===== src/rtl/zigbee_chip_spreader_pkg.sv =====
// Shared types and the 802.15.4 2.4 GHz chip table for the DSSS spreader.
// Chip vectors use bit index = chip index, so c0 is bit 0.
package zigbee_pkg;

   typedef logic [3:0] sym_t;
   typedef logic [4:0] chip_cnt_t;

   typedef enum logic {
      IDLE,
      SHIFT
   } spr_state_t;

   localparam logic [31:0] S0_CHIPS      = 32'h744AC39B;
   localparam logic [31:0] ODD_CHIP_MASK = 32'hAAAAAAAA;

   localparam logic [31:0] CHIP_TABLE [16] = '{
      32'h744AC39B, 32'h44AC39B7, 32'h4AC39B74, 32'hAC39B744,
      32'hC39B744A, 32'h39B744AC, 32'h9B744AC3, 32'hB744AC39,
      32'hDEE06931, 32'hEE06931D, 32'hE06931DE, 32'h06931DEE,
      32'h6931DEE0, 32'h931DEE06, 32'h31DEE069, 32'h1DEE0693
   };

endpackage


===== src/rtl/zigbee_chip_spreader_if.sv =====
// Symbol-in / chip-out handshake bundle of the DSSS spreader.
interface zigbee_chip_spreader_if;
   import zigbee_pkg::*;

   sym_t inSymbol;
   logic inSymbolValid;
   logic outSymbolReady;
   logic outChip;
   logic outChipValid;
   logic inChipReady;
   logic outSymStart;
   logic outSymEnd;
   logic outBusy;
   logic outUnderrun;

   modport master (
      output inSymbol, inSymbolValid, inChipReady,
      input  outSymbolReady, outChip, outChipValid, outSymStart, outSymEnd,
             outBusy, outUnderrun
   );

   modport slave (
      input  inSymbol, inSymbolValid, inChipReady,
      output outSymbolReady, outChip, outChipValid, outSymStart, outSymEnd,
             outBusy, outUnderrun
   );

endinterface


===== src/rtl/zigbee_chip_spreader_lut.sv =====
// Symbol -> 32-chip PN vector, built from S0 by 4-chip rotation and odd-chip inversion.
module zigbee_chip_lut
   import zigbee_pkg::*;
(
   input  sym_t        sym,
   output logic [31:0] chips
);

   logic [4:0]  rotAmt;
   logic [31:0] base;

   // Rotating the chip sequence right by 4 positions moves chip i to bit i+4.
   always_comb begin
      rotAmt = {sym[2:0], 2'b00};
      base   = (S0_CHIPS << rotAmt) | (S0_CHIPS >> (6'd32 - {1'b0, rotAmt}));
      chips  = sym[3] ? (base ^ ODD_CHIP_MASK) : base;
      assert (chips == CHIP_TABLE[sym]);
   end

endmodule


===== src/rtl/zigbee_chip_spreader.sv =====
// 802.15.4 O-QPSK DSSS spreader: 4-bit symbols in, serial chips out (c0 first),
// with a one-entry holding buffer so consecutive symbols stream without bubbles.
module zigbee_chip_spreader
   import zigbee_pkg::*;
#(
   parameter int unsigned CHIPS_PER_SYM = 32,
   parameter int unsigned SYM_W         = 4
) (
   input logic                   inClock,
   input logic                   inReset,
   zigbee_chip_spreader_if.slave bus
);

   spr_state_t             state, stateNext;
   chip_cnt_t              cnt, cntNext;
   sym_t                   symReg, symNext;
   logic [SYM_W-1:0]       holdReg, holdNext;
   logic                   holdFull, holdFullNext;
   logic                   armed, armedNext;
   logic                   underrun, underrunNext;
   logic [CHIPS_PER_SYM-1:0] chipVec;
   logic                   symXfer, chipXfer, lastChip;

   zigbee_chip_lut uLut (
      .sym   (symReg),
      .chips (chipVec)
   );

   assign symXfer  = bus.inSymbolValid && !holdFull;
   assign chipXfer = (state == SHIFT) && bus.inChipReady;
   assign lastChip = (cnt == chip_cnt_t'(CHIPS_PER_SYM - 1));

   always_ff @(posedge inClock or posedge inReset) begin
      if (inReset) begin
         state    <= IDLE;
         cnt      <= '0;
         symReg   <= '0;
         holdReg  <= '0;
         holdFull <= 1'b0;
         armed    <= 1'b0;
         underrun <= 1'b0;
      end else begin
         state    <= stateNext;
         cnt      <= cntNext;
         symReg   <= symNext;
         holdReg  <= holdNext;
         holdFull <= holdFullNext;
         armed    <= armedNext;
         underrun <= underrunNext;
      end
   end

   always_comb begin
      stateNext    = state;
      cntNext      = cnt;
      symNext      = symReg;
      holdNext     = holdReg;
      holdFullNext = holdFull;
      armedNext    = armed || symXfer;
      underrunNext = 1'b0;

      case (state)
         IDLE: begin
            armedNext = symXfer;
            if (symXfer) begin
               stateNext = SHIFT;
               symNext   = bus.inSymbol;
               cntNext   = '0;
            end
         end
         SHIFT: begin
            if (chipXfer) begin
               cntNext = cnt + 5'd1;
            end
            // At the wrap the held symbol wins; ready is low whenever it is full,
            // so a same-cycle input transfer only happens with the buffer empty.
            if (chipXfer && lastChip) begin
               if (holdFull) begin
                  symNext      = holdReg;
                  holdFullNext = 1'b0;
               end else if (symXfer) begin
                  symNext = bus.inSymbol;
               end else begin
                  stateNext    = IDLE;
                  underrunNext = armed && !bus.inSymbolValid;
               end
            end else if (symXfer) begin
               holdNext     = bus.inSymbol;
               holdFullNext = 1'b1;
            end
         end
         default: stateNext = IDLE;
      endcase
   end

   assign bus.outSymbolReady = !holdFull;
   assign bus.outChipValid   = (state == SHIFT);
   assign bus.outChip        = (state == SHIFT) && chipVec[cnt];
   assign bus.outSymStart    = (state == SHIFT) && (cnt == '0);
   assign bus.outSymEnd      = (state == SHIFT) && lastChip;
   assign bus.outBusy        = (state == SHIFT) || holdFull;
   assign bus.outUnderrun    = underrun;

endmodule


===== src/flat_wrapper.sv =====
// flat-port wrapper written by rule: the top's interface ports become plain ports
module zigbee_chip_spreader_flat import zigbee_pkg::*;
#(
   parameter int unsigned CHIPS_PER_SYM = 32,
   parameter int unsigned SYM_W         = 4
)
  (inClock, inReset, bus_inSymbol, bus_inSymbolValid, bus_inChipReady, bus_outSymbolReady, bus_outChip, bus_outChipValid, bus_outSymStart, bus_outSymEnd, bus_outBusy, bus_outUnderrun);
  zigbee_chip_spreader_if bus_i ();
  input logic inClock;
  input logic inReset;
  input wire logic [$bits(bus_i.inSymbol)-1:0] bus_inSymbol;
  input wire logic [$bits(bus_i.inSymbolValid)-1:0] bus_inSymbolValid;
  input wire logic [$bits(bus_i.inChipReady)-1:0] bus_inChipReady;
  output wire logic [$bits(bus_i.outSymbolReady)-1:0] bus_outSymbolReady;
  output wire logic [$bits(bus_i.outChip)-1:0] bus_outChip;
  output wire logic [$bits(bus_i.outChipValid)-1:0] bus_outChipValid;
  output wire logic [$bits(bus_i.outSymStart)-1:0] bus_outSymStart;
  output wire logic [$bits(bus_i.outSymEnd)-1:0] bus_outSymEnd;
  output wire logic [$bits(bus_i.outBusy)-1:0] bus_outBusy;
  output wire logic [$bits(bus_i.outUnderrun)-1:0] bus_outUnderrun;
  assign bus_i.inSymbol = bus_inSymbol;
  assign bus_i.inSymbolValid = bus_inSymbolValid;
  assign bus_i.inChipReady = bus_inChipReady;
  assign bus_outSymbolReady = bus_i.outSymbolReady;
  assign bus_outChip = bus_i.outChip;
  assign bus_outChipValid = bus_i.outChipValid;
  assign bus_outSymStart = bus_i.outSymStart;
  assign bus_outSymEnd = bus_i.outSymEnd;
  assign bus_outBusy = bus_i.outBusy;
  assign bus_outUnderrun = bus_i.outUnderrun;
  zigbee_chip_spreader #(.CHIPS_PER_SYM(CHIPS_PER_SYM), .SYM_W(SYM_W)) u_core (.inClock(inClock), .inReset(inReset), .bus(bus_i));
endmodule

===== config.mk =====
export PLATFORM = ihp-sg13g2
export DESIGN_NAME = zigbee_chip_spreader_flat
export DESIGN_NICKNAME = d
export VERILOG_FILES = /design/src/rtl/zigbee_chip_spreader_pkg.sv /design/src/rtl/zigbee_chip_spreader_if.sv /design/src/rtl/zigbee_chip_spreader_lut.sv /design/src/rtl/zigbee_chip_spreader.sv /design/src/flat_wrapper.sv
export SDC_FILE = /design/constraint.sdc
export NUM_CORES = 1
export LEC_CHECK = 0
export BUFFER_PORTS_ARGS = -buffer_cell sg13g2_buf_2
export CAP_MARGIN = 20
export CORE_ASPECT_RATIO = 1.75
export CORE_MARGIN = 22
export CORE_UTILIZATION = 44
export CTS_BUF_LIST = sg13g2_buf_16
export CTS_CLUSTER_SIZE = 8
export DETAILED_ROUTE_END_ITERATION = 10
export GPL_TIMING_DRIVEN = 0
export PLACE_DENSITY = 0.67
export SYNTH_ARGS = -nofsm -noshare
export SYNTH_HDL_FRONTEND = slang
export SYNTH_SLANG_ARGS = --single-unit

===== constraint.sdc =====
create_clock -name inClock -period 1.34 [get_ports inClock]
set_input_delay 0.201 -clock inClock [delete_from_list [all_inputs] [get_ports inClock]]
set_output_delay 0.201 -clock inClock [all_outputs]
set_load 0.05 [all_outputs]

===== ihp-sg13g2_excerpts/config.mk =====
# From ihp-sg13g2/config.mk (excerpt)
# The design's config.mk overrides what is set with ?=.
export DONT_USE_CELLS += \
sg13g2_lgcp_1 \
sg13g2_sighold \
sg13g2_slgcp_1 \
sg13g2_dfrbp_2
export IO_PLACER_V ?= Metal2
export IO_PLACER_H ?= Metal3
export MIN_ROUTING_LAYER    ?= Metal2
export MAX_ROUTING_LAYER    ?= Metal5

===== ihp-sg13g2_excerpts/tech.lef =====
# From ihp-sg13g2/lef/sg13g2_tech.lef (excerpt)
LAYER Metal2
  TYPE ROUTING ;
  DIRECTION VERTICAL ;
  PITCH 0.48 ;
  WIDTH 0.20 ;
END Metal2
LAYER Metal3
  TYPE ROUTING ;
  DIRECTION HORIZONTAL ;
  PITCH 0.42 ;
  WIDTH 0.20 ;
END Metal3
LAYER Metal4
  TYPE ROUTING ;
  DIRECTION VERTICAL ;
  PITCH 0.48 ;
  WIDTH 0.20 ;
END Metal4
LAYER Metal5
  TYPE ROUTING ;
  DIRECTION HORIZONTAL ;
  PITCH 0.42 ;
  WIDTH 0.20 ;
END Metal5
# From ihp-sg13g2/lef/sg13g2_stdcell.lef (excerpt)
SITE CoreSite
  CLASS CORE ;
  SIZE 0.48 BY 3.78 ;
END CoreSite

===== ihp-sg13g2_excerpts/setRC.tcl =====
# From ihp-sg13g2/setRC.tcl (excerpt)
# kohm/um and pF/um, for estimates until the routed wires are extracted.
set_layer_rc -layer Metal2 -resistance 2.53519E-03 -capacitance 1.69121E-04
set_layer_rc -layer Metal3 -resistance 1.54329E-03 -capacitance 1.82832E-04
set_layer_rc -layer Metal4 -resistance 6.31424E-04 -capacitance 1.66454E-04
set_layer_rc -layer Metal5 -resistance 6.84051E-04 -capacitance 8.57431E-05
set_wire_rc -signal -resistance 2.07259E-03 -capacitance 1.73072E-04
set_wire_rc -clock -resistance 2.48603E-03 -capacitance 1.44812E-04

===== ihp-sg13g2_excerpts/cells.lib =====
/* Parts of the Liberty data used for synthesis and timing (excerpt, values as in the source).
   Cells: for some kinds of gate, the type with the most instances after synthesis of run 1. It also
   covers part of the worst setup path after synthesis of run 1. Some of that path's arcs have their
   delay table, with only the index points near the path's slews and loads. Of an arc's conditions,
   only those that set its delay on the path are kept. The other tables are samples, cut to their
   first index points. Everything else is left out. */
/* ihp-sg13g2/lib/sg13g2_stdcell_typ_1p20V_25C.lib */
library (sg13g2_stdcell_typ_1p20V_25C) {
  delay_model : table_lookup;
  capacitive_load_unit (1,pf);
  leakage_power_unit : "1pW";
  time_unit : "1ns";
  voltage_unit : "1V";
  nom_temperature : 25;
  nom_voltage : 1.2;
  operating_conditions (sg13g2_stdcell_typ_1p20V_25C) {
    process : 1;
    temperature : 25;
    voltage : 1.2;
  }
  power_lut_template (POWER_7x7ds1) {
    variable_1 : input_transition_time;
    variable_2 : total_output_net_capacitance;
  }
  lu_table_template (TIMING_DELAY_7x7ds1) {
    variable_1 : input_net_transition;
    variable_2 : total_output_net_capacitance;
  }
  cell (sg13g2_a21oi_1) {
    area : 9.072;
    cell_leakage_power : 114.477;
    pin (Y) {
      direction : "output";
      function : "!((A1*A2)+B1)";
    }
    pin (A1) {
      direction : "input";
      capacitance : 0.00301392;
    }
    pin (A2) {
      direction : "input";
      capacitance : 0.00304949;
    }
    pin (B1) {
      direction : "input";
      capacitance : 0.00287829;
    }
  }
  cell (sg13g2_a221oi_1) {
    area : 14.5152;
    pin (Y) {
      direction : "output";
      function : "!((A1*A2)+(B1*B2)+C1)";
      timing () {
        related_pin : "B1";
        timing_sense : negative_unate;
        timing_type : combinational;
        when : "(A1 * !A2 * B2 * !C1)";
        cell_rise (TIMING_DELAY_7x7ds1) {
          index_1 ("0.0186, 0.0966");
          index_2 ("0.001, 0.0234");
          values ( \
            "0.0954356, 0.296232", \
            "0.122105, 0.32595" \
          );
        }
      }
    }
    pin (A1) {
      direction : "input";
      capacitance : 0.00296655;
    }
    pin (A2) {
      direction : "input";
      capacitance : 0.00300247;
    }
    pin (B1) {
      direction : "input";
      capacitance : 0.00292453;
    }
    pin (B2) {
      direction : "input";
      capacitance : 0.00302059;
    }
    pin (C1) {
      direction : "input";
      capacitance : 0.0028559;
    }
  }
  cell (sg13g2_dfrbpq_1) {
    area : 48.9888;
    pin (Q) {
      direction : "output";
      function : "IQ";
      timing () {
        related_pin : "CLK";
        timing_sense : non_unate;
        timing_type : rising_edge;
        cell_rise (TIMING_DELAY_7x7ds1) {
          index_1 ("0.0186, 0.0966");
          index_2 ("0.001, 0.0234");
          values ( \
            "0.156312, 0.221556", \
            "0.193883, 0.259702" \
          );
        }
      }
    }
    pin (CLK) {
      direction : "input";
      capacitance : 0.00276968;
    }
    pin (D) {
      direction : "input";
      capacitance : 0.00141962;
    }
    pin (RESET_B) {
      direction : "input";
      capacitance : 0.00508666;
    }
    ff (IQ,IQN) {
      clear : "RESET_B'";
      clocked_on : "CLK";
      next_state : "D";
    }
  }
  cell (sg13g2_nand2_1) {
    area : 7.2576;
    cell_leakage_power : 81.2456;
    pin (Y) {
      direction : "output";
      function : "!(A*B)";
    }
    pin (A) {
      direction : "input";
      capacitance : 0.00288593;
    }
    pin (B) {
      direction : "input";
      capacitance : 0.00297812;
    }
  }
  cell (sg13g2_nand3_1) {
    area : 9.072;
    pin (Y) {
      direction : "output";
      function : "!(A*B*C)";
      timing () {
        related_pin : "B";
        timing_sense : negative_unate;
        timing_type : combinational;
        cell_fall (TIMING_DELAY_7x7ds1) {
          index_1 ("0.0186, 0.0966");
          index_2 ("0.039, 0.0648");
          values ( \
            "0.281644, 0.435409", \
            "0.316535, 0.470481" \
          );
        }
      }
    }
    pin (A) {
      direction : "input";
      capacitance : 0.00287977;
    }
    pin (B) {
      direction : "input";
      capacitance : 0.00300949;
    }
    pin (C) {
      direction : "input";
      capacitance : 0.00297917;
    }
  }
  cell (sg13g2_nor2_1) {
    area : 7.2576;
    cell_leakage_power : 82.9235;
    pin (Y) {
      direction : "output";
      function : "!(A+B)";
    }
    pin (A) {
      direction : "input";
      capacitance : 0.00304068;
    }
    pin (B) {
      direction : "input";
      capacitance : 0.00291906;
    }
  }
  cell (sg13g2_o21ai_1) {
    area : 9.072;
    cell_leakage_power : 126.64;
    pin (Y) {
      direction : "output";
      function : "!((A1+A2)*B1)";
      timing () {
        related_pin : "B1";
        timing_sense : negative_unate;
        timing_type : combinational;
        when : "(!A1 * A2)";
        cell_fall (TIMING_DELAY_7x7ds1) {
          index_1 ("0.0186, 0.0966, 0.174, 0.3294");
          index_2 ("0.001, 0.0234");
          values ( \
            "0.0305325, 0.125421", \
            "0.0513187, 0.164905", \
            "0.0623565, 0.198658", \
            "0.0764785, 0.250706" \
          );
        }
      }
      internal_power () {
        related_pin : "B1";
        rise_power (POWER_7x7ds1) {
          index_1 ("0.0186, 0.0966");
          index_2 ("0.001, 0.0234");
          values ( \
            "0.00172614, 0.00224959", \
            "0.00156982, 0.00200902" \
          );
        }
      }
    }
    pin (A1) {
      direction : "input";
      capacitance : 0.00337155;
    }
    pin (A2) {
      direction : "input";
      capacitance : 0.0033406;
    }
    pin (B1) {
      direction : "input";
      capacitance : 0.00320963;
    }
  }
  cell (sg13g2_xor2_1) {
    area : 14.5152;
    pin (X) {
      direction : "output";
      function : "(A^B)";
      timing () {
        related_pin : "B";
        timing_sense : positive_unate;
        timing_type : combinational;
        when : "!A";
        cell_rise (TIMING_DELAY_7x7ds1) {
          index_1 ("0.0186, 0.0966, 0.174");
          index_2 ("0.001, 0.0234");
          values ( \
            "0.0748588, 0.203347", \
            "0.106176, 0.236836", \
            "0.127468, 0.258204" \
          );
        }
      }
    }
    pin (A) {
      direction : "input";
      capacitance : 0.00574527;
    }
    pin (B) {
      direction : "input";
      capacitance : 0.00513561;
    }
  }
}

# Cells and area after synthesis of run 1, for the excerpt's cell types
# cell_type count total_area_um2
set synth_cell_usage {}
lappend synth_cell_usage {o21ai_1 34 308.4}
lappend synth_cell_usage {nor2_1 23 166.9}
lappend synth_cell_usage {nand2_1 22 159.7}
lappend synth_cell_usage {a21oi_1 18 163.3}
lappend synth_cell_usage {dfrbpq_1 17 832.8}
lappend synth_cell_usage {nand3_1 13 117.9}
lappend synth_cell_usage {a221oi_1 5 72.6}
lappend synth_cell_usage {xor2_1 5 72.6}
lappend synth_cell_usage {{types not in the excerpt (22)} 122 1329.5}
lappend synth_cell_usage {{all cells} 259 3223.7}

# Cell delays on the worst setup path before layout of run 1
# No wires, ideal clock.
dict set report synth_launch {
  path_kind {register to output}
  launch_clock_arrival_ns 0.0000
}
# cell_type pins edge_in_out input_slew_ns load_pF cell_delay_ns t_out_ns
set synth_path_arcs {}
lappend synth_path_arcs {dfrbpq_1 {CLK -> Q} {rise -> rise} 0.0000 0.0173 0.1948 0.1948}
lappend synth_path_arcs {buf_16 {A -> X} {rise -> rise} 0.0798 0.0424 0.0938 0.2887}
lappend synth_path_arcs {xor2_1 {B -> X} {rise -> rise} 0.0272 0.0148 0.1575 0.4462}
lappend synth_path_arcs {nor3_1 {C -> Y} {rise -> fall} 0.1504 0.0028 0.0630 0.5092}
lappend synth_path_arcs {a221oi_1 {C1 -> Y} {fall -> rise} 0.0425 0.0033 0.0868 0.5960}
lappend synth_path_arcs {o21ai_1 {B1 -> Y} {rise -> fall} 0.1119 0.0029 0.0637 0.6597}
lappend synth_path_arcs {a221oi_1 {B1 -> Y} {fall -> rise} 0.0466 0.0022 0.1163 0.7760}
lappend synth_path_arcs {nand3b_1 {A_N -> Y} {rise -> rise} 0.0985 0.0031 0.0950 0.8710}
lappend synth_path_arcs {nand3_1 {B -> Y} {rise -> fall} 0.0383 0.0500 0.3560 1.2270}
dict set report synth_capture {
  arrival_time_ns 1.2270
  required_time_ns 1.1390
  slack_ns -0.0880
}

==> qor.yml, run 1 <==
finalSetupTns_ps: -271
worstPathBufferInverterCount: 3
dp_slack_ps: -660
slew_violations: 0
post_dp_cell_area_um2: 3520
place_hpwl_um: 7020
hold_class: "in -> reg"
power.share.clock_pct: 13.7
clk_pin_slew_worst_paths_ps: 20
io_buffers: 14
ant_nets: 0
fp.dieArea_um2: 17100
syn_area_per_cell_um2: 12.4
synth_cell_types: 30
slowest_delay_ps: 200
cp.arrival_ps: 1410
power_mw: 5.35
nNetsFinal: 334
clk_latency_ps: 130
postCtsHoldBufs: 0
internal_power_mw: 3.22
cpMostUsedCell: "nand4_1"
hold_viol: 0
die_width_um: 109
grt_usage_pct: 7.72
cts_buffers: 5
slew_headroom_pct: 90.9
power.switching_mw: 2.12
final_util_pct: 62.4
coreArea_um2: 7050
vias_per_cell: 7.27
grt_setup_unrepaired: "true"
cts_buffer_depth: 2
area_delta_synth_final_pct: 36.5
critPathMaxFanout: 5
fmax_ghz: 0.621
grt_pass1_vias: 2159
ys_ff_latch: 17
wire_per_inst_um: 30.0
cts_tree: "done"
cts_root_buf: "buf_16"
cp_top_family: "simple AND/OR/NAND/NOR gates"
power_frac_comb_pct: 65.9
synth_fp_nets: 267
synth_cells: 259
grt_start_max_net_pins: 9
crit_path_start_kind: "register"
vias: 2376
crit_chain: "buf_16 > xor2_1 > buf_2 > nand2b_1 > nand2_1 > o21ai_1 > nand4_1 > nand4_1 > nand3_1 > buf_8"
p_per_area_nw_per_um2: 1220
drc: 0
worst_pin_slew_ps: 228
mostFrequentLayoutCells: "o21ai_1 (34), buf_1 (30), buf_2 (24), nand2_1 (21)"
antenna_found_initial: 0
period_share_pct: 120
grt_pass1_wl_um: 14400
period_minus_slack_ps: 1610
ys.flop_type: "dfrbpq_1"
fin_skew_ps: 0.781
status: "complete, but fails checks"
worst-setup-path-type: "reg -> out"
finalWeightedCongestion: 0.510
finalWorstSetupSlack_ps: -271
grt-ovfl-total: 0
first_pass_iters: 4
p_sw_share_pct: 39.7
nWellTaps: 0
finalSetupViolCount: 1
p_leak_nw: 202
h-tree-depth: 2
start_util_pct: 45.7
drv_fanout: 0
clock_sinks: 17
synth_warnings: 1
first_iter_violations: 194
critPathCaptureType: "output pin"
die_y_um: 157
routed_wirelength_um: 9820
cap_violations: 0
cp_slowest_cell: "dfrbpq_2"
mostFrequentLayoutCell: "o21ai_1"
ir_worst_vdd_uv: 19100
ios: 15
synth_seq_area_share_pct: 25.8
final_area_um2: 4400
num_rows: 29
num_antenna_cells: 0
seqPwrFrac_pct: 20.4
drive_above_1_share_pct: 26.3
violations: "negative setup slack"
syn_area_um2: 3220
critPathRequiredTime_ps: 1140
worst reg2reg max path, stage delays in order, from the launching register on:
cell	delay, ps
dfrbpq_2	200
buf_16	80
buf_2	80
buf_2	80
buf_1	70
nand3_1	80
buf_1	90
nor2_2	50
a21o_2	130
or2_2	130
mux2_1	170
layout make-up:
type / instances / area [um2]
Fill cell: 387 / 2650
Inverter: 12 / 70.8
Timing Repair Buffer: 64 / 822
Sequential cell: 17 / 840
Clock buffer: 5 / 227
Clock inverter: 3 / 16.3
Multi-Input combinational cell: 207 / 2100
Buffer: 19 / 321
registers in the layout (all words and copies together), names as in the netlist:
| signal | cells |
|---|---|
| u_core.armed | 1 |
| u_core.bus.outChipValid | 1 |
| u_core.bus.outUnderrun | 1 |
| u_core.cnt | 5 |
| u_core.holdFull | 1 |
| u_core.holdReg | 4 |
| u_core.symReg | 4 |
repair_timing:
action / 4_1_cts / 5_1_grt
resized for setup: 58 / 21
setup buffers: 23 / 5
setup endpoints to repair: 10 / 10
pin swaps: 19 / 18
layer usage:
layer	up-vias	track usage (%)	wire length [um]
Metal1	1055	-	-
Metal2	1045	21.9	4450
Metal3	260	8.52	3130
Metal4	16	3.09	2180
Metal5	-	0	54
path summary, 6_finish.rpt:
check	depth (start not counted)	to	start	slack [ps]
hold reg to reg	2	u_core.bus.outUnderrun	u_core.armed	300
setup / recovery	10	bus_outChip	u_core.cnt[1]	-270
setup reg to reg	10	u_core.holdReg[3]	u_core.cnt[1]	60
min in group asynchronous	2	u_core.cnt[4]	inReset	320
hold / removal	2	u_core.bus.outUnderrun	bus_inSymbolValid	210
max in group asynchronous	4	u_core.symReg[1]	inReset	460
stage by stage:
step                hold slack (ps)  cells
floorplan                       261    259
finish                          205    327
global route                    202    327
CTS                             200    323
detailed placement              283    295
global placement                287    273
power by group through the flow:
stage | sequential, mW | combinational [mW] | clock, mW
5_1_grt | 1.11 | 3.74 | 0.763
4_1_cts | 1.08 | 3.16 | 0.741
6_report | 1.09 | 3.53 | 0.734
3_5_place_dp | 1.07 | 2.56 | 0
3_3_place_gp | 1.06 | 2.43 | 0
2_1_floorplan | 1.04 | 1.88 | 0
synth_stat cells (5+ instances only):
cell	instances	area [um2]
a21oi_1	18	163
inv_1	10	54.4
nand3_1	13	118
nand2b_1	11	99.8
or2_1	11	99.8
buf_2	11	99.8
mux2_1	7	127
nor2_1	23	167
nand2_1	22	160
a221oi_1	5	72.6
a22oi_1	12	130
nor4_1	8	87.1
dfrbpq_1	17	833
buf_1	5	36.3
and2_1	6	54.4
o21ai_1	34	308
nor3_1	6	54.4
nor2b_1	7	63.5
xor2_1	5	72.6
cell families after synthesis:
logic type      Yosys count  share of synthesized area [%]
xor+xnor                  9                           4.05
simple gates            118                           32.1
flops                    17                           25.8
buf+inv                  35                           11.6
mux                       7                           3.94
compound gates           73                           22.5
No activity file was read; power rests on OpenSTA's default activity.
==> run 2, diff against run 1 <==
- BUFFER_PORTS_ARGS: -buffer_cell sg13g2_buf_2 -> default
- CORE_ASPECT_RATIO: 1.75 -> default
- CORE_UTILIZATION: 44 -> 60
- DONT_BUFFER_PORTS: default -> 1
- PLACE_DENSITY: 0.67 -> 0.83
==> qor.yml, run 2 (synthesized netlist as in run 1, its figures left out) <==
slew_violations: 0
ir_worst_vdd_uv: 9930
cts_root_buf: "buf_16"
top_register: "u_core.cnt"
final_area_um2: 3930
finalWorstSetupSlack_ps: -447
grt_pass1_wl_um: 14000
crit_chain: "buf_16 > buf_16 > buf_16 > buf_1 > nor2_2 > a22oi_1 > o21ai_1 > a221oi_1 > a22oi_1 > nand3_1 > nand3_1"
cp_slowest_cell: "nand3_1"
mostFrequentLayoutCells: "o21ai_1 (34), buf_1 (21), nor2_1 (21), nand2_1 (19), a21oi_1 (18)"
period_minus_slack_ps: 1790
grt_pass1_vias: 2078
post_dp_cell_area_um2: 3390
postCtsHoldBufs: 0
first_iter_violations: 355
critPathRequiredTime_ps: 1140
nFillCells: 230
drive_above_1_share_pct: 19.1
cp.arrival_ps: 1590
period_share_pct: 133
ios: 15
vias: 2268
io_buffers: 0
worst-setup-path-type: "reg -> out"
grt_setup_unrepaired: "true"
metal4_length_um: 1440
cpMostUsedCell: "buf_16"
wl_metal2_um: 3680
wl_metal3_um: 3560
fmax_ghz: 0.559
hold_viol: 0
power.switching_mw: 1.96
num_rows: 19
place_hpwl_um: 5890
hold_class: "in -> reg"
cap_violations: 0
cts_tree: "done"
grt_usage_pct: 8.94
nWellTaps: 0
finalSetupTns_ps: -447
slowest_delay_ps: 390
cts_buffer_depth: 2
fin_cells: 298
reg_top3: "u_core.cnt x5, u_core.holdReg x4, u_core.symReg x4"
fin_skew_ps: 0.957
fp.dieArea_um2: 13800
holdWs_ps: 137
power_mw: 4.78
crit_path_start_kind: "register"
power_frac_comb_pct: 61.7
area_delta_synth_final_pct: 21.8
internal_power_mw: 2.82
dp_slack_ps: -730
mostFrequentLayoutCell: "o21ai_1"
clk_pin_slew_worst_paths_ps: 20
vias_per_cell: 7.61
num_antenna_cells: 0
start_util_pct: 61.5
critPathCaptureType: "output pin"
finalSetupViolCount: 1
die_y_um: 117
critPathMaxFanout: 8
clock_sinks: 17
clk_latency_ps: 130
first_pass_iters: 4
ant_nets: 0
p_leak_nw: 117
p_sw_share_pct: 41.0
violations: "negative setup slack"
worst_pin_slew_ps: 456
h-tree-depth: 2
drv_fanout: 0
wire_per_inst_um: 29.5
routed_wirelength_um: 8780
power.share.clock_pct: 15.2
nNetsFinal: 305
dp_cells: 281
final_util_pct: 74.9
grt-ovfl-total: 0
coreArea_um2: 5240
die_width_um: 117
drc: 0
seqPwrFrac_pct: 23.1
largest_reg_flops: 5
status: "complete, but fails checks"
finalWeightedCongestion: 0.561
grt_start_max_net_pins: 9
p_per_area_nw_per_um2: 1220
slew_headroom_pct: 81.8
antenna_found_initial: 0
cts_buffers: 5
[run 2: changes by cell type in the layout (fill, tap and decap cells not counted), sizes merged]
cell  previous run  this run
buf             88        59
[run 2: per-layer routing]
metal	part of all wire [%]	GRT usage [%]
Metal3	41	12.8
Metal2	42	23.2
Metal4	16	1.28
Metal5	1.2	0
[run 2: cell type report]
cell class                 instances  area, um2  area share, %
buffer                            21        263           6.70
clock buffer                       5        227           5.78
clock inverter                     3       16.3          0.416
inverter                          12       70.8           1.80
multi-input combinational        207       2060           52.4
sequential                        17        840           21.4
timing repair buffer              33        452           11.5
[run 2: worst max-delay path: cells and delay by family (launching register included)]
kind / cells / cell delay (ps)
DFF: 1 / 220
AOI/OAI and AO/OA: 4 / 420
buffers and inverters: 4 / 290
and+or+nand+nor: 3 / 510
[run 2: repair_timing]
| item | CTS | global route |
|---|---|---|
| resized for setup | 43 | 4 |
| setup endpoints to repair | 12 | 7 |
| pin swaps | 12 | 7 |
| setup buffers | 9 | 2 |
[run 2: path summary, 6_finish.rpt]
kind,from,depth (start not counted),endpoint,slack [ps]
max,u_core.cnt[1],11,bus_outChip,-450
min,bus_inSymbolValid,1,u_core.bus.outUnderrun,140
max reg2reg,u_core.cnt[0],5,u_core.bus.outUnderrun,50
min reg2reg,u_core.armed,2,u_core.bus.outUnderrun,290
max in group asynchronous,inReset,3,u_core.symReg[1],500
min in group asynchronous,inReset,1,u_core.cnt[4],270
[run 2: power groups by stage]
stage	logic (mW)	registers, mW	clock network [mW]
2_1_floorplan	1.88	1.04	0
3_3_place_gp	2.31	1.06	0
3_5_place_dp	2.43	1.07	0
4_1_cts	2.75	1.09	0.733
5_1_grt	3.13	1.12	0.750
6_report	2.95	1.10	0.726
